This design was run with modified .lib files in place of the original ASAP7 PDK's. Gate delays, capacitances and power were changed (see the excerpt below), so these are not the results of the original ASAP7. The PDK's .lef, .gds and wire RC files are unchanged.

$ cat config.mk
export PLATFORM = asap7
export DESIGN_NAME = eth_tx_framer
export DESIGN_NICKNAME = d
export VERILOG_FILES = /design/src/rtl/eth_tx_framer.sv
export SDC_FILE = /design/constraint.sdc
export NUM_CORES = 1
export LEC_CHECK = 0
export BC_NLDM_LIB_FILES = /design/modified/asap7sc7p5t_AO_RVT_FF_nldm_211120.lib /design/modified/asap7sc7p5t_INVBUF_RVT_FF_nldm_220122.lib /design/modified/asap7sc7p5t_OA_RVT_FF_nldm_211120.lib /design/modified/asap7sc7p5t_SIMPLE_RVT_FF_nldm_211120.lib /design/modified/asap7sc7p5t_SEQ_RVT_FF_nldm_220123.lib
export BUFFER_PORTS_ARGS = -buffer_cell BUFx4_ASAP7_75t_R
export CORE_UTILIZATION = 30
export CORNER = BC
export DETAILED_ROUTE_END_ITERATION = 6
export MAX_ROUTING_LAYER = M5
export PLACE_DENSITY = 0.55
export SLEW_MARGIN = 20
export SYNTH_ARGS = -nofsm -noshare
export SYNTH_HDL_FRONTEND = slang
export SYNTH_SLANG_ARGS = --single-unit
$ cat constraint.sdc
# times in ps, capacitances in fF
create_clock -name clk125 -period 556 [get_ports clk125]
set_input_delay 83.4 -clock clk125 [delete_from_list [all_inputs] [get_ports clk125]]
set_output_delay 83.4 -clock clk125 [all_outputs]
set_load 1 [all_outputs]
$ cat src/rtl/eth_tx_framer.sv
// Ethernet II frame builder: preamble, SFD, MAC header, RAM payload, FCS.
// Streams one byte per clk125 cycle to the RGMII DDR output stage.
module eth_tx_framer #(
  parameter int          PAYLOAD_LEN = 1024,
  parameter int          ADDR_W      = 11,
  parameter logic [47:0] DST_MAC     = 48'hFFFF_FFFF_FFFF,
  parameter logic [47:0] SRC_MAC     = 48'h0200_0000_0001,
  parameter logic [15:0] ETHERTYPE   = 16'h88B5,
  parameter int          IFG         = 12
) (
  input  logic              clk125,
  input  logic              rst_n,
  input  logic              start,
  input  logic              half,
  output logic [ADDR_W-1:0] rd_addr,
  input  logic [7:0]        rd_data,
  output logic              tx_en,
  output logic [7:0]        tx_data,
  output logic              busy,
  output logic [15:0]       frame_cnt,
  output logic              overrun
);

  localparam int IW = ADDR_W - 1;
  localparam logic [111:0] HDR_C = {DST_MAC, SRC_MAC, ETHERTYPE};

  typedef enum logic [2:0] {
    IDLE, PRE, SFD, HDR, PAY, FCS, GAP
  } state_e;

  state_e            state_q, state_d;
  logic [15:0]       cnt_q, cnt_d;
  logic              half_q, half_d;
  logic              pend_q, pend_d;
  logic              hpend_q, hpend_d;
  logic              ovr_q, ovr_d;
  logic [15:0]       fcnt_q, fcnt_d;
  logic [ADDR_W-1:0] addr_q, addr_d;
  logic [31:0]       crc_q, crc_d;
  logic [31:0]       crc_inv;
  logic [6:0]        hbase;
  logic              last;

  function automatic logic [31:0] crc_upd(
    input logic [31:0] c,
    input logic [7:0]  d
  );
    logic [31:0] r;
    r = c ^ {24'd0, d};
    for (int i = 0; i < 8; i++) begin
      r = r[0] ? ((r >> 1) ^ 32'hEDB8_8320) : (r >> 1);
    end
    return r;
  endfunction

  always_ff @(posedge clk125 or negedge rst_n) begin
    if (!rst_n) begin
      state_q <= IDLE;
    end else begin
      state_q <= state_d;
    end
  end

  always_ff @(posedge clk125 or negedge rst_n) begin
    if (!rst_n) begin
      cnt_q   <= '0;
      half_q  <= 1'b0;
      pend_q  <= 1'b0;
      hpend_q <= 1'b0;
      ovr_q   <= 1'b0;
      fcnt_q  <= '0;
      addr_q  <= '0;
      crc_q   <= '1;
    end else begin
      cnt_q   <= cnt_d;
      half_q  <= half_d;
      pend_q  <= pend_d;
      hpend_q <= hpend_d;
      ovr_q   <= ovr_d;
      fcnt_q  <= fcnt_d;
      addr_q  <= addr_d;
      crc_q   <= crc_d;
    end
  end

  always_comb begin
    last = 1'b0;
    unique case (state_q)
      PRE:     last = (cnt_q == 16'd6);
      SFD:     last = 1'b1;
      HDR:     last = (cnt_q == 16'd13);
      PAY:     last = (cnt_q == 16'(PAYLOAD_LEN - 1));
      FCS:     last = (cnt_q == 16'd3);
      GAP:     last = (cnt_q == 16'(IFG - 1));
      default: last = 1'b0;
    endcase
  end

  always_comb begin
    state_d = state_q;
    cnt_d   = last ? '0 : cnt_q + 16'd1;
    half_d  = half_q;
    pend_d  = pend_q;
    hpend_d = hpend_q;
    ovr_d   = ovr_q;
    fcnt_d  = fcnt_q;
    if (state_q == IDLE) begin
      cnt_d = '0;
      if (start) begin
        state_d = PRE;
        half_d  = half;
      end
    end else begin
      if (start) begin
        if (pend_q) begin
          ovr_d = 1'b1;
        end else begin
          pend_d  = 1'b1;
          hpend_d = half;
        end
      end
      if (last) begin
        unique case (state_q)
          PRE: state_d = SFD;
          SFD: state_d = HDR;
          HDR: state_d = PAY;
          PAY: state_d = FCS;
          FCS: begin
            state_d = GAP;
            fcnt_d  = fcnt_q + 16'd1;
          end
          default: begin
            // a request seen in the final gap cycle chains straight into PRE
            if (pend_q) begin
              state_d = PRE;
              half_d  = hpend_q;
              pend_d  = 1'b0;
            end else if (start) begin
              state_d = PRE;
              half_d  = half;
              pend_d  = 1'b0;
            end else begin
              state_d = IDLE;
            end
          end
        endcase
      end
    end
  end

  always_comb begin
    crc_inv = ~crc_q;
    hbase   = 7'd104 - {cnt_q[3:0], 3'b000};
    tx_en   = 1'b0;
    tx_data = 8'h00;
    busy    = (state_q != IDLE);
    unique case (state_q)
      PRE: begin
        tx_en   = 1'b1;
        tx_data = 8'h55;
      end
      SFD: begin
        tx_en   = 1'b1;
        tx_data = 8'hD5;
      end
      HDR: begin
        tx_en   = 1'b1;
        tx_data = HDR_C[hbase +: 8];
      end
      PAY: begin
        tx_en   = 1'b1;
        tx_data = rd_data;
      end
      FCS: begin
        tx_en   = 1'b1;
        tx_data = crc_inv[{cnt_q[1:0], 3'b000} +: 8];
      end
      default: begin
        tx_en   = 1'b0;
        tx_data = 8'h00;
      end
    endcase
  end

  // read address runs one byte ahead of tx_data to hide RAM latency
  always_comb begin
    addr_d = addr_q;
    crc_d  = crc_q;
    if (state_q == SFD) begin
      crc_d = '1;
    end
    if (state_q == HDR || state_q == PAY) begin
      crc_d = crc_upd(crc_q, tx_data);
    end
    if (state_q == HDR && cnt_q == 16'd12) begin
      addr_d = {half_q, IW'(0)};
    end
    if (state_q == HDR && cnt_q == 16'd13) begin
      addr_d = {half_q, IW'(1)};
    end
    if (state_q == PAY && cnt_q < 16'(PAYLOAD_LEN - 2)) begin
      addr_d = {half_q, IW'(cnt_q + 16'd2)};
    end
  end

  assign rd_addr   = addr_q;
  assign frame_cnt = fcnt_q;
  assign overrun   = ovr_q;

endmodule

$ cat asap7_excerpts/config.mk
# Some lines of asap7/config.mk
# A value set with ?= is a default, which the design's own settings replace.
export DONT_USE_CELLS          = *x1p*_ASAP7* *xp*_ASAP7*
export DONT_USE_CELLS          += SDF* ICG*
export IO_PLACER_H             ?= M4
export IO_PLACER_V             ?= M5
export MIN_ROUTING_LAYER       ?= M2
export MIN_CLK_ROUTING_LAYER   ?= M4
export MAX_ROUTING_LAYER       ?= M7
$ cat asap7_excerpts/tech.lef
# Some lines of asap7/lef/asap7_tech_1x_201209.lef
LAYER M2
  TYPE ROUTING ;
  DIRECTION HORIZONTAL ;
  WIDTH 0.018 ;
  PITCH 0.045 0.036 ;
END M2
LAYER M3
  TYPE ROUTING ;
  DIRECTION VERTICAL ;
  PITCH 0.036 ;
  WIDTH 0.018 ;
END M3
LAYER M4
  TYPE ROUTING ;
  DIRECTION HORIZONTAL ;
  PITCH 0.048 ;
  WIDTH 0.024 ;
END M4
LAYER M5
  TYPE ROUTING ;
  DIRECTION VERTICAL ;
  PITCH 0.048 ;
  WIDTH 0.024 ;
END M5
LAYER M6
  TYPE ROUTING ;
  DIRECTION HORIZONTAL ;
  PITCH 0.064 ;
  WIDTH 0.032 ;
END M6
LAYER M7
  TYPE ROUTING ;
  DIRECTION VERTICAL ;
  PITCH 0.064 ;
  WIDTH 0.032 ;
  TYPE ROUTING ;
  DIRECTION VERTICAL ;
END M7
# Some lines of asap7/lef/asap7sc7p5t_28_R_1x_220121a.lef
SITE asap7sc7p5t
  CLASS CORE ;
  SIZE 0.054 BY 0.270 ;
END asap7sc7p5t
$ cat asap7_excerpts/setRC.tcl
# Some lines of asap7/setRC.tcl
# Resistance in kohm and capacitance in fF, per um of wire. Final timing uses extracted values instead.
set_layer_rc -layer M2 -resistance 4.62311E-02 -capacitance 1.84542E-01
set_layer_rc -layer M3 -resistance 3.63251E-02 -capacitance 1.53955E-01
set_layer_rc -layer M4 -resistance 2.03083E-02 -capacitance 1.89434E-01
set_layer_rc -layer M5 -resistance 1.93005E-02 -capacitance 1.71593E-01
set_layer_rc -layer M6 -resistance 1.18619E-02 -capacitance 1.76146E-01
set_layer_rc -layer M7 -resistance 1.25311E-02 -capacitance 1.47030E-01
set_wire_rc -signal -resistance 3.23151E-02 -capacitance 1.73323E-01
set_wire_rc -clock -resistance 5.13971E-02 -capacitance 1.44549E-01
$ cat asap7_excerpts/modified/cells.lib
/* modified .lib: these are not the original PDK's values */
/* An excerpt, not the whole library; the values are the modified ones that the flow read. Cells:
   for some kinds of gate, the type with the most instances after synthesis. Some cells of the worst
   setup path after synthesis are included. Delay tables are given for some arcs of that path, cut
   to the rows and columns near its slews and loads. Where several tables fit an arc's edges, the
   slowest sets its delay; tables that set no delay on this path are left out. The other tables are
   samples, cut to their first index points. All files have the units and conditions of the first.
   Everything else is left out. */
/* /design/modified/asap7sc7p5t_AO_RVT_FF_nldm_211120.lib (modified) */
library (asap7sc7p5t_AO_RVT_FF_nldm_211120) {
  delay_model : table_lookup;
  capacitive_load_unit (1,ff);
  leakage_power_unit : "1pW";
  time_unit : "1ps";
  voltage_unit : "1V";
  nom_voltage : 0.77;
  lu_table_template (delay_template_7x7_x1) {
    variable_1 : input_net_transition;
    variable_2 : total_output_net_capacitance;
  }
  power_lut_template (power_template_7x7_x1) {
    variable_1 : input_transition_time;
    variable_2 : total_output_net_capacitance;
  }
  cell (AOI221x1_ASAP7_75t_R) {
    area : 0.20412;
    pin (Y) {
      direction : output;
      function : "(!A1 * !B1 * !C) + (!A1 * !B2 * !C) + (!A2 * !B1 * !C) + (!A2 * !B2 * !C)";
      timing () {
        related_pin : "B1";
        timing_sense : negative_unate;
        timing_type : combinational;
        when : "(A1 * !A2 * B2 * !C)";
        cell_fall (delay_template_7x7_x1) {
          index_1 ("20, 40");
          index_2 ("2.88, 5.76");
          values ( \
            "23.0853, 34.3646", \
            "28.8158, 40.3051" \
          );
        }
      }
    }
    pin (A1) {
      direction : input;
      capacitance : 1.13177;
      rise_capacitance : 1.11198;
      fall_capacitance : 1.13177;
    }
    pin (A2) {
      direction : input;
      capacitance : 1.07846;
      rise_capacitance : 1.06689;
      fall_capacitance : 1.07846;
    }
    pin (B1) {
      direction : input;
      capacitance : 1.13455;
      rise_capacitance : 1.11646;
      fall_capacitance : 1.13455;
    }
    pin (B2) {
      direction : input;
      capacitance : 1.08715;
      rise_capacitance : 1.07642;
      fall_capacitance : 1.08715;
    }
    pin (C) {
      direction : input;
      capacitance : 1.10588;
      rise_capacitance : 1.10588;
      fall_capacitance : 1.10451;
    }
  }
  cell (AOI22x1_ASAP7_75t_R) {
    area : 0.1458;
    leakage_power () {
      value : 283.444;
    }
    pin (Y) {
      direction : output;
      function : "(!A1 * !B1) + (!A1 * !B2) + (!A2 * !B1) + (!A2 * !B2)";
      internal_power () {
        related_pin : "B2";
        when : "(!A1 * !A2 * B1)";
        rise_power (power_template_7x7_x1) {
          index_1 ("5, 10");
          index_2 ("0.72, 1.44");
          values ( \
            "0.402086, 0.407194", \
            "0.394019, 0.399273" \
          );
        }
      }
    }
    pin (A1) {
      direction : input;
      capacitance : 1.39074;
      rise_capacitance : 1.39074;
      fall_capacitance : 1.37103;
    }
    pin (A2) {
      direction : input;
      capacitance : 1.54855;
      rise_capacitance : 1.54855;
      fall_capacitance : 1.54805;
    }
    pin (B1) {
      direction : input;
      capacitance : 1.2797;
      rise_capacitance : 1.27885;
      fall_capacitance : 1.2797;
    }
    pin (B2) {
      direction : input;
      capacitance : 1.44833;
      rise_capacitance : 1.43138;
      fall_capacitance : 1.44833;
    }
  }
}
/* /design/modified/asap7sc7p5t_INVBUF_RVT_FF_nldm_220122.lib (modified) */
library (asap7sc7p5t_INVBUF_RVT_FF_nldm_211120) {
  lu_table_template (delay_template_7x7_x1) {
    variable_1 : input_net_transition;
    variable_2 : total_output_net_capacitance;
  }
  cell (BUFx2_ASAP7_75t_R) {
    area : 0.0729;
    leakage_power () {
      value : 190.483;
    }
    pin (Y) {
      direction : output;
      function : "A";
      timing () {
        related_pin : "A";
        timing_sense : positive_unate;
        timing_type : combinational;
        cell_rise (delay_template_7x7_x1) {
          index_1 ("5, 10, 20");
          index_2 ("1.44, 2.88, 5.76");
          values ( \
            "12.5763, 14.8429, 18.862", \
            "14.0875, 16.3483, 20.3698", \
            "16.7655, 19.0122, 23.0235" \
          );
        }
      }
    }
    pin (A) {
      direction : input;
      capacitance : 0.669369;
      rise_capacitance : 0.669369;
      fall_capacitance : 0.668979;
    }
  }
  cell (INVx1_ASAP7_75t_R) {
    area : 0.04374;
    leakage_power () {
      value : 35.2255;
    }
    pin (Y) {
      direction : output;
      function : "!A";
    }
    pin (A) {
      direction : input;
      capacitance : 0.991388;
      rise_capacitance : 0.991333;
      fall_capacitance : 0.991388;
    }
  }
  cell (INVx2_ASAP7_75t_R) {
    area : 0.05832;
    pin (Y) {
      direction : output;
      function : "!A";
      timing () {
        related_pin : "A";
        timing_sense : negative_unate;
        timing_type : combinational;
        cell_rise (delay_template_7x7_x1) {
          index_1 ("40, 80, 160");
          index_2 ("5.76, 11.52, 23.04");
          values ( \
            "27.0849, 38.8396, 58.502", \
            "36.3944, 52.2976, 76.0882", \
            "49.3905, 70.8919, 102.812" \
          );
        }
      }
    }
    pin (A) {
      direction : input;
      capacitance : 1.91465;
      rise_capacitance : 1.91326;
      fall_capacitance : 1.91465;
    }
  }
}
/* /design/modified/asap7sc7p5t_OA_RVT_FF_nldm_211120.lib (modified) */
library (asap7sc7p5t_OA_RVT_FF_nldm_211120) {
  lu_table_template (delay_template_7x7_x1) {
    variable_1 : input_net_transition;
    variable_2 : total_output_net_capacitance;
  }
  cell (OA211x2_ASAP7_75t_R) {
    area : 0.11664;
    leakage_power () {
      value : 238.418;
    }
    pin (Y) {
      direction : output;
      function : "(A1 * B * C) + (A2 * B * C)";
      timing () {
        related_pin : "A1";
        timing_sense : positive_unate;
        timing_type : combinational;
        cell_fall (delay_template_7x7_x1) {
          index_1 ("10, 20");
          index_2 ("2.88, 5.76");
          values ( \
            "36.6516, 43.0101", \
            "39.6453, 45.9866" \
          );
        }
      }
      timing () {
        related_pin : "A2";
        timing_sense : positive_unate;
        timing_type : combinational;
        cell_fall (delay_template_7x7_x1) {
          index_1 ("20, 40, 80");
          index_2 ("2.88, 5.76");
          values ( \
            "41.1643, 47.4669", \
            "49.0258, 55.361", \
            "61.0464, 67.6976" \
          );
        }
      }
    }
    pin (A1) {
      direction : input;
      capacitance : 0.611518;
      rise_capacitance : 0.606402;
      fall_capacitance : 0.611518;
    }
    pin (A2) {
      direction : input;
      capacitance : 0.644573;
      rise_capacitance : 0.644176;
      fall_capacitance : 0.644573;
    }
    pin (B) {
      direction : input;
      capacitance : 0.493829;
      rise_capacitance : 0.493829;
      fall_capacitance : 0.486229;
    }
    pin (C) {
      direction : input;
      capacitance : 0.505405;
      rise_capacitance : 0.505405;
      fall_capacitance : 0.49623;
    }
  }
  cell (OA21x2_ASAP7_75t_R) {
    area : 0.10206;
    pin (Y) {
      direction : output;
      function : "(A1 * B) + (A2 * B)";
      timing () {
        related_pin : "A1";
        timing_sense : positive_unate;
        timing_type : combinational;
        cell_fall (delay_template_7x7_x1) {
          index_1 ("10, 20, 40");
          index_2 ("1.44, 2.88, 5.76, 11.52");
          values ( \
            "25.2778, 28.7505, 34.5192, 44.6639", \
            "28.3566, 31.8185, 37.5451, 47.6046", \
            "33.2233, 36.7976, 42.7049, 52.9992" \
          );
        }
      }
    }
    pin (A1) {
      direction : input;
      capacitance : 0.698743;
      rise_capacitance : 0.689436;
      fall_capacitance : 0.698743;
    }
    pin (A2) {
      direction : input;
      capacitance : 0.732794;
      rise_capacitance : 0.732794;
      fall_capacitance : 0.732716;
    }
    pin (B) {
      direction : input;
      capacitance : 0.719043;
      rise_capacitance : 0.719043;
      fall_capacitance : 0.711055;
    }
  }
}
/* /design/modified/asap7sc7p5t_SIMPLE_RVT_FF_nldm_211120.lib (modified) */
library (asap7sc7p5t_SIMPLE_RVT_FF_nldm_250407) {
  lu_table_template (delay_template_7x7) {
    variable_1 : input_net_transition;
    variable_2 : total_output_net_capacitance;
  }
  power_lut_template (power_template_7x7) {
    variable_1 : input_transition_time;
    variable_2 : total_output_net_capacitance;
  }
  cell (AND2x2_ASAP7_75t_R) {
    area : 0.08748;
    cell_leakage_power : 154.448;
    leakage_power () {
      value : 154.448;
    }
    pin (Y) {
      direction : output;
      function : "(A * B)";
    }
    pin (A) {
      direction : input;
      capacitance : 0.769117;
      rise_capacitance : 0.769117;
      fall_capacitance : 0.753761;
    }
    pin (B) {
      direction : input;
      capacitance : 0.784735;
      rise_capacitance : 0.783549;
      fall_capacitance : 0.784735;
    }
  }
  cell (AND5x1_ASAP7_75t_R) {
    area : 0.11664;
    pin (Y) {
      direction : output;
      function : "(A * B * C * D * E)";
      timing () {
        related_pin : "A";
        timing_sense : positive_unate;
        timing_type : combinational;
        cell_rise (delay_template_7x7) {
          index_1 ("40, 80, 160");
          index_2 ("5.76, 11.52, 23.04");
          values ( \
            "57.3569, 77.0225, 114.534", \
            "64.0949, 84.1393, 121.936", \
            "73.791, 93.6344, 131.621" \
          );
        }
      }
    }
    pin (A) {
      direction : input;
      capacitance : 0.769462;
      rise_capacitance : 0.766923;
      fall_capacitance : 0.769462;
    }
    pin (B) {
      direction : input;
      capacitance : 0.708613;
      rise_capacitance : 0.708613;
      fall_capacitance : 0.694835;
    }
    pin (C) {
      direction : input;
      capacitance : 0.706691;
      rise_capacitance : 0.706691;
      fall_capacitance : 0.691685;
    }
    pin (D) {
      direction : input;
      capacitance : 0.706253;
      rise_capacitance : 0.706253;
      fall_capacitance : 0.690424;
    }
    pin (E) {
      direction : input;
      capacitance : 0.762151;
      rise_capacitance : 0.762151;
      fall_capacitance : 0.74514;
    }
  }
  cell (NAND2x1_ASAP7_75t_R) {
    area : 0.08748;
    cell_leakage_power : 130.711;
    leakage_power () {
      value : 130.711;
    }
    pin (Y) {
      direction : output;
      function : "(!A) + (!B)";
      timing () {
        related_pin : "A";
        timing_sense : negative_unate;
        timing_type : combinational;
        cell_rise (delay_template_7x7) {
          index_1 ("5, 10");
          index_2 ("0.72, 1.44, 2.88");
          values ( \
            "6.66925, 8.39119, 11.7384", \
            "8.07882, 9.81105, 13.181" \
          );
        }
      }
    }
    pin (A) {
      direction : input;
      capacitance : 1.39188;
      rise_capacitance : 1.39188;
      fall_capacitance : 1.34845;
    }
    pin (B) {
      direction : input;
      capacitance : 1.39391;
      rise_capacitance : 1.39183;
      fall_capacitance : 1.39391;
    }
  }
  cell (NOR2x1_ASAP7_75t_R) {
    area : 0.08748;
    cell_leakage_power : 69.7268;
    leakage_power () {
      value : 69.7268;
    }
    pin (Y) {
      direction : output;
      function : "(!A * !B)";
      timing () {
        related_pin : "A";
        timing_sense : negative_unate;
        timing_type : combinational;
        cell_rise (delay_template_7x7) {
          index_1 ("5, 10");
          index_2 ("0.72, 1.44, 2.88");
          values ( \
            "7.34494, 9.38989, 13.3896", \
            "8.66425, 10.7745, 14.7941" \
          );
        }
      }
    }
    pin (A) {
      direction : input;
      capacitance : 1.32912;
      rise_capacitance : 1.28436;
      fall_capacitance : 1.32912;
    }
    pin (B) {
      direction : input;
      capacitance : 1.34711;
      rise_capacitance : 1.34711;
      fall_capacitance : 1.34472;
    }
  }
  cell (OR3x1_ASAP7_75t_R) {
    area : 0.08748;
    cell_leakage_power : 144.885;
    leakage_power () {
      value : 144.885;
    }
    pin (Y) {
      direction : output;
      function : "(A) + (B) + (C)";
      timing () {
        related_pin : "A";
        timing_sense : positive_unate;
        timing_type : combinational;
        cell_rise (delay_template_7x7) {
          index_1 ("5, 10, 20");
          index_2 ("0.72, 1.44");
          values ( \
            "12.8813, 15.5653", \
            "14.6959, 17.3833", \
            "17.1745, 19.9006" \
          );
        }
      }
    }
    pin (A) {
      direction : input;
      capacitance : 0.810582;
      rise_capacitance : 0.810582;
      fall_capacitance : 0.809059;
    }
    pin (B) {
      direction : input;
      capacitance : 0.760352;
      rise_capacitance : 0.74581;
      fall_capacitance : 0.760352;
    }
    pin (C) {
      direction : input;
      capacitance : 0.801372;
      rise_capacitance : 0.785122;
      fall_capacitance : 0.801372;
    }
  }
  cell (TIEHIx1_ASAP7_75t_R) {
    area : 0.04374;
    cell_leakage_power : 1.46159;
    leakage_power () {
      value : 1.46159;
    }
    pin (H) {
      direction : output;
      function : "1";
    }
  }
  cell (XNOR2x2_ASAP7_75t_R) {
    area : 0.16038;
    cell_leakage_power : 331.885;
    leakage_power () {
      value : 331.885;
    }
    pin (Y) {
      direction : output;
      function : "(A * B) + (!A * !B)";
      timing () {
        related_pin : "A";
        timing_sense : non_unate;
        timing_type : combinational;
        cell_rise (delay_template_7x7) {
          index_1 ("5, 10, 20");
          index_2 ("1.44, 2.88");
          values ( \
            "24.4677, 27.1432", \
            "25.831, 28.5129", \
            "28.2172, 30.8957" \
          );
        }
      }
      internal_power () {
        related_pin : "B";
        rise_power (power_template_7x7) {
          index_1 ("5, 10, 20");
          index_2 ("1.44, 2.88");
          values ( \
            "1.5247, 1.54876", \
            "1.51013, 1.53276", \
            "1.5013, 1.52438" \
          );
        }
      }
    }
    pin (A) {
      direction : input;
      capacitance : 1.09306;
      rise_capacitance : 1.08659;
      fall_capacitance : 1.09306;
    }
    pin (B) {
      direction : input;
      capacitance : 1.02448;
      rise_capacitance : 1.02448;
      fall_capacitance : 0.927399;
    }
  }
}
/* /design/modified/asap7sc7p5t_SEQ_RVT_FF_nldm_220123.lib (modified) */
library (asap7sc7p5t_SEQ_RVT_FF_nldm_220123) {
  lu_table_template (delay_template_7x7) {
    variable_1 : input_net_transition;
    variable_2 : total_output_net_capacitance;
  }
  power_lut_template (passive_power_template_7x1) {
    variable_1 : input_transition_time;
  }
  cell (DFFASRHQNx1_ASAP7_75t_R) {
    area : 0.37908;
    leakage_power () {
      value : 272.66;
    }
    pin (QN) {
      direction : output;
      function : "IQN";
      timing () {
        related_pin : "CLK";
        timing_sense : non_unate;
        timing_type : rising_edge;
        cell_fall (delay_template_7x7) {
          index_1 ("5, 10");
          index_2 ("5.76, 11.52");
          values ( \
            "62.5928, 79.8375", \
            "64.2966, 81.5407" \
          );
        }
      }
    }
    pin (CLK) {
      direction : input;
      capacitance : 0.598751;
      rise_capacitance : 0.598751;
      fall_capacitance : 0.59852;
      internal_power () {
        when : "(!D * !RESETN * !SETN * !QN)";
        rise_power (passive_power_template_7x1) {
          index_1 ("5, 10, 20");
          values ( \
            "0.398055, 0.392295, 0.386717" \
          );
        }
      }
    }
    pin (D) {
      direction : input;
      capacitance : 0.741881;
      rise_capacitance : 0.741881;
      fall_capacitance : 0.738408;
    }
    pin (RESETN) {
      direction : input;
      capacitance : 0.955462;
      rise_capacitance : 0.955462;
      fall_capacitance : 0.952361;
    }
    pin (SETN) {
      direction : input;
      capacitance : 1.38571;
      rise_capacitance : 1.38291;
      fall_capacitance : 1.38571;
    }
    ff (IQN,IQNN) {
      clear : "!SETN";
      clocked_on : "CLK";
      next_state : "!D";
      preset : "!RESETN";
    }
  }
}
Results with the modified .lib:
# Word level (Yosys, flattened, before mapping)
# Index checks and enable logic that the tools add are counted.
# totals
regBits,82
out_inout_bits,38
# classes
shift,2
n_addsub,4
bitwise,12
reduce_logical,15
mux,34
n_lt_le_gt_ge,1
eq_ne,14
# op_table
cell,count
$mux W32,10
$not A13 Y14,8
$shiftx A112 B8 Y8 const A,1
$eq A16 B4 Y1 const B,3
$pmux W8 S5,1
$mux W11,3
$add A16 B1 Y16 const B,2
$mux W16,2
$not A32 Y32,1
$shiftx A32 B6 Y8,1
$xor A32 B8 Y32,1
$eq A16 B10 Y1 const B,1
$eq A16 B2 Y1 const B,1
$eq A16 B3 Y1 const B,1
$lt A16 B10 Y1 const B,1
$pmux W3 S5,1
$mux W1,13
$add A10 B2 Y10 const B,1
$eq A3 B3 Y1 const B,3
$mux W3,3
$reduce_and A3 Y1,3
$sub A7 B7 Y7 const A,1
$eq A3 B2 Y1 const B,2
$pmux W1 S6,1
other kinds (11),17

# Depth between registers and ports, before layout
# logic_depth
depth_word,21
depth_mapped,12
mapped_depth_nobuf,9

# Worst setup path before layout
# Ideal clock, no wire load.
# synth_path
kind,flip-flop to flip-flop
start,reg state_q[1]
end,reg crc_q[19]
setup_ps,8.0
arrival_time_ps,393.1
path_buffers,0
slack_ps,154.9
synth_period_minus_slack_ps,401.1
path_stages_with_launch,10
cell_sequence,DFFASRHQNx1 INVx2 AND5x1 AOI221x1 AND3x1 OA211x2 OA21x2 OA211x2 OA21x2 OA33x2
# synth_via
elab_chain_len,17
elab_cells_between_ends,25
classes_between,eq/ne: 5; mux: 10; bitwise: 8; reduce/logical: 2
# synth_rtl
item,line,text
start: declaration,31,"state_e state_q, state_d;"
start signal: assignment,60,state_q <= state_d;
$eq A3 B3 Y1 (tied with other cells),157,unique case (state_q)
$pmux W8 S5,157,
$xor A32 B8 Y32,49,"r = c ^ {24'd0, d};"
$mux W32 (2 in series),51,r = r[0] ? ((r >> 1) ^ 32'hEDB8_8320) : (r >> 1);
$not A13 Y14 (no source line),n/a,
$mux W32,51,
$not A13 Y14 (no source line),n/a,
$mux W32 (2 in series),51,
$not A13 Y14 (no source line),n/a,
$mux W32,51,
$not A13 Y14 (no source line),n/a,
$mux W32,51,
$not A13 Y14 (no source line),n/a,
$mux W32,51,
$mux W32,192,if (state_q == HDR || state_q == PAY) begin
end signal: assignment,82,crc_q <= crc_d;
end: declaration,39,"logic [31:0] crc_q, crc_d;"
# Several ways; a longest one is shown, not always the timed one.
# A chain may end at the register's enable or synchronous reset.

# Worst setup path after layout
# layout_path
start,reg state_q[0]
end,reg crc_q[19]
# The elaborated chain is that of the path after synthesis.

# Use of the excerpt's cells after synthesis
# synth_cells_by_type
cell,count,area_um2
DFFASRHQNx1,82,31.085
XNOR2x2,77,12.349
INVx1,53,2.318
OR3x1,29,2.537
AOI22x1,28,4.082
AND2x2,27,2.362
NAND2x1,25,2.187
BUFx2,22,1.604
OA211x2,16,1.866
NOR2x1,16,1.400
OA21x2,15,1.531
INVx2,3,0.175
AOI221x1,2,0.408
AND5x1,2,0.233
TIEHIx1,1,0.044
other types (27),138,16.286
all cells,536,80.467

# Cell delays on the worst setup path before layout
# Ideal clock, no wire load.
# synth_path_start
kind,flip-flop to flip-flop
launch_clk_at_ps,0.0
# synth_arcs
cell,pins,edges,input_slew_ps,output_load_fF,cell_delay_ps,t_out_ps
DFFASRHQNx1,CLK->QN,rise->fall,0.0,6.42,62.9,62.9
INVx2,A->Y,fall->rise,48.3,7.63,33.1,96.0
AND5x1,A->Y,rise->rise,42.2,3.40,49.7,145.6
AOI221x1,B1->Y,rise->fall,34.8,3.52,29.9,175.5
AND3x1,C->Y,fall->fall,43.3,3.22,33.2,208.7
OA211x2,A2->Y,fall->fall,22.7,3.73,44.1,252.8
OA21x2,A1->Y,fall->fall,23.8,3.07,33.1,285.9
OA211x2,A1->Y,fall->fall,18.4,4.85,43.5,329.4
OA21x2,A1->Y,fall->fall,27.5,0.67,28.3,357.7
OA33x2,B2->Y,fall->fall,10.8,0.74,35.4,393.1
# synth_capture
arrival_time_ps,393.1
required_ps,548.0
slack_ps,154.9

Results with the modified .lib:
==> results.cfg <==
[hold_path]
hold_path_class = flip-flop to flip-flop
min_path_cells = 1

[finish]
regArea_sq_um = 31.08
num_antenna_cells = 0
final_cell_mix = DFFASRHQNx1 (82), TIEHIx1 (82), XNOR2x2 (77)
syn_to_final_growth_pct = 14.28
multi_input_area_sq_um = 44.09
layout-drive-gt1-share = 0.3718
nFillCells = 1230
layout.nets = 666

[placed_design]
place_congestion = 0.6134
portBuffers = 49
hpwlAfterDp_um = 1297
place_ws_ps = 79.68

[global_route]
grt_pass1_vias = 5116
grt_usage = 0.08279
grt_pass1_wl_um = 2764
overflow = 0
grt_max_degree = 71

[power]
power_density_nw_per_um2 = 16390
total_power_w = 0.001507
power.leakage_nw = 101.0
vdd.ir_drop.worst_uv = 5064

[floorplanning]
std_cell_rows = 60
die_w_um = 18.38
pin_count = 50
initial_core_util = 0.3046
core_area_sq_um = 264.2
die_h_um = 18.38
die-area_sq_um = 337.7

[critical_path]
crit_fanout = 14
critPathBufInv = 1
path_class = flip-flop to flip-flop
r2r_cells = 9
required_ps = 600
crit_path_top_delay_cell = DFFASRHQNx1
startpoint_type = flip-flop
end_kind = flip-flop
cp_top_family = compound AO/OA/AOI/OAI gates
crit_cells = 9
max_stage_delay_ps = 97
crit_arrival_ps = 527
path_cells = INVx2 > AND3x2 > AO32x1 > OR4x2 > OA211x2 > OA21x2 > OA211x2 > OA21x2 > OA33x2

[cts]
cts_tree = done
cts.path.max_buffers = 2
clk_pin_slew_ps = 20
root_buffer = BUFx4
insertion_delay_ps = 51
cts_max_level = 3
numCtsBuffers = 9
cts_hold_buf = 0
cts_setup_buffers = 0
cts_resized = 0
cts_sinks = 82

[drt]
drt-pass1-iter-count = 4
via_count = 5545
wl_m2_um = 714
dr.first_iter.drc_count = 142
ant_nets = 0
routedWlPerCell_um = 2.253
route.m3.wl_um = 878
routed_wl_um = 1755
wl_m4_um = 119
vias_per_cell = 7.118
drc_errors = 0

[yosys]
syn_area_sq_um = 80.47
synth_largest_area_cell = DFFASRHQNx1
synthCells = 536
yosysUniqueCellTypes = 42
synth_area_leaders = DFFASRHQNx1 (39%), XNOR2x2 (15%), AOI22x1 (5.1%), OR3x1 (3.2%), AND2x2 (2.9%)
synth_top_area_share = 0.3863
ys.warnings.count = 1
ys_seq_area_frac = 0.3863
ys_seq_elements = 82
synth.avg_cell_area_sq_um = 0.1501

[sta]
maxSlewViolCount = 0
setup_ws_ps = 72.88
finalSetupViolCount = 0
relSlewSlack = 0.2222
fin_crit_ps = 483.1
clock_skew_ps = 4.318
final-hold-violation-count = 0
setup_tns_ps = 0
tightest_slew_ps = 248.9
post-route-period-util = 0.8689
timing.fmax_mhz = 2070
rsz0062_at_grt = no

[flow_run]
max_cap_violations = 0

[run_status]
status = completed
[final cells by class]
| cell class | instances | share of cell area |
|---|---|---|
| Clock buffer | 15 | 0.01665 |
| Clock inverter | 1 | 0.0007928 |
| Inverter | 57 | 0.02791 |
| Multi-Input combinational cell | 367 | 0.4795 |
| Sequential cell | 82 | 0.3380 |
| Tap cell | 120 | 0.03805 |
| Tie cell | 82 | 0.03900 |
| Timing Repair Buffer | 55 | 0.06009 |
[power by group]
| part | switching (W) | internal, W |
|---|---|---|
| sequential | 0.0000712 | 0.000319 |
| clock | 0.0000883 | 0.0000583 |
| combinational | 0.000358 | 0.000612 |
| total | 0.000518 | 0.000989 |
[cells by family after synthesis]
group | after synthesis | share of synthesized area
DFF | 82 | 0.3863
AOI/OAI and AO/OA | 121 | 0.1919
and+or+nand+nor | 160 | 0.1846
xor gates and xnor gates | 86 | 0.1714
other | 1 | 0.0005436
buffers and inverters | 86 | 0.06523
[sequential cells by signal (all words and copies together) (netlist names)]
| signal | flops |
|---|---|
| cnt_q | 16 |
| crc_q | 32 |
| overrun | 1 |
| hpend_q | 1 |
| frame_cnt | 16 |
| half_q | 1 |
| state_q | 3 |
| pend_q | 1 |
| rd_addr | 11 |
[synth_stat cells (all sizes together)]
cell and n:
DFFASRHQN 82, XNOR2 77, INV 57, BUF 29, OR3 29, AOI22 28
AND2 27, NAND2 25, AND3 22, AO21 20, NOR2 16, OA211 16
OA21 15, OR2 13, AO32 11, OR4 10, XOR2 9, AND4 7
OAI21 7, AO211 5, AO22 4, AOI21 4, NOR3 4, OR5 3
AND5 2, AO221 2, AOI211 2, AOI221 2, NAND3 2, OA33 2
AO31 1, OA22 1, OA31 1, TIEHI 1
[path summary, 6_finish.rpt]
path | start | to | slack, ps
setup / recovery | state_q[0] | crc_q[19] | 73
hold / removal | overrun | overrun | 47
setup reg to reg | state_q[0] | crc_q[19] | 73
hold reg to reg | overrun | overrun | 47
max in group asynchronous | rst_n | crc_q[16] | 388
min in group asynchronous | rst_n | rd_addr[6] | 47
[metal layers]
metal,track usage,vias up,part of all wire
M7,-,-,0
M6,-,0,0
M5,0.01773,0,0.024
M4,0.01545,42,0.068
M3,0.1292,271,0.50
M2,0.1477,3233,0.41
M1,-,1999,-
[metrics by stage]
| step | hold WS [ps] | utilization | cell area [sq um] | std cells |
|---|---|---|---|---|
| 6_report | 46.59 | 0.3481 | 91.96 | 779 |
| 3_5_place_dp | 47.04 | 0.3420 | 90.35 | 763 |
| 3_3_place_gp | 46.81 | 0.3420 | 90.35 | 763 |
| 4_1_cts | 47.22 | 0.3481 | 91.96 | 779 |
| 2_1_floorplan | 44.89 | - | 84.01 | 617 |
| 5_1_grt | 46.57 | 0.3481 | 91.96 | 779 |
Power figures use the tool's default switching activity.
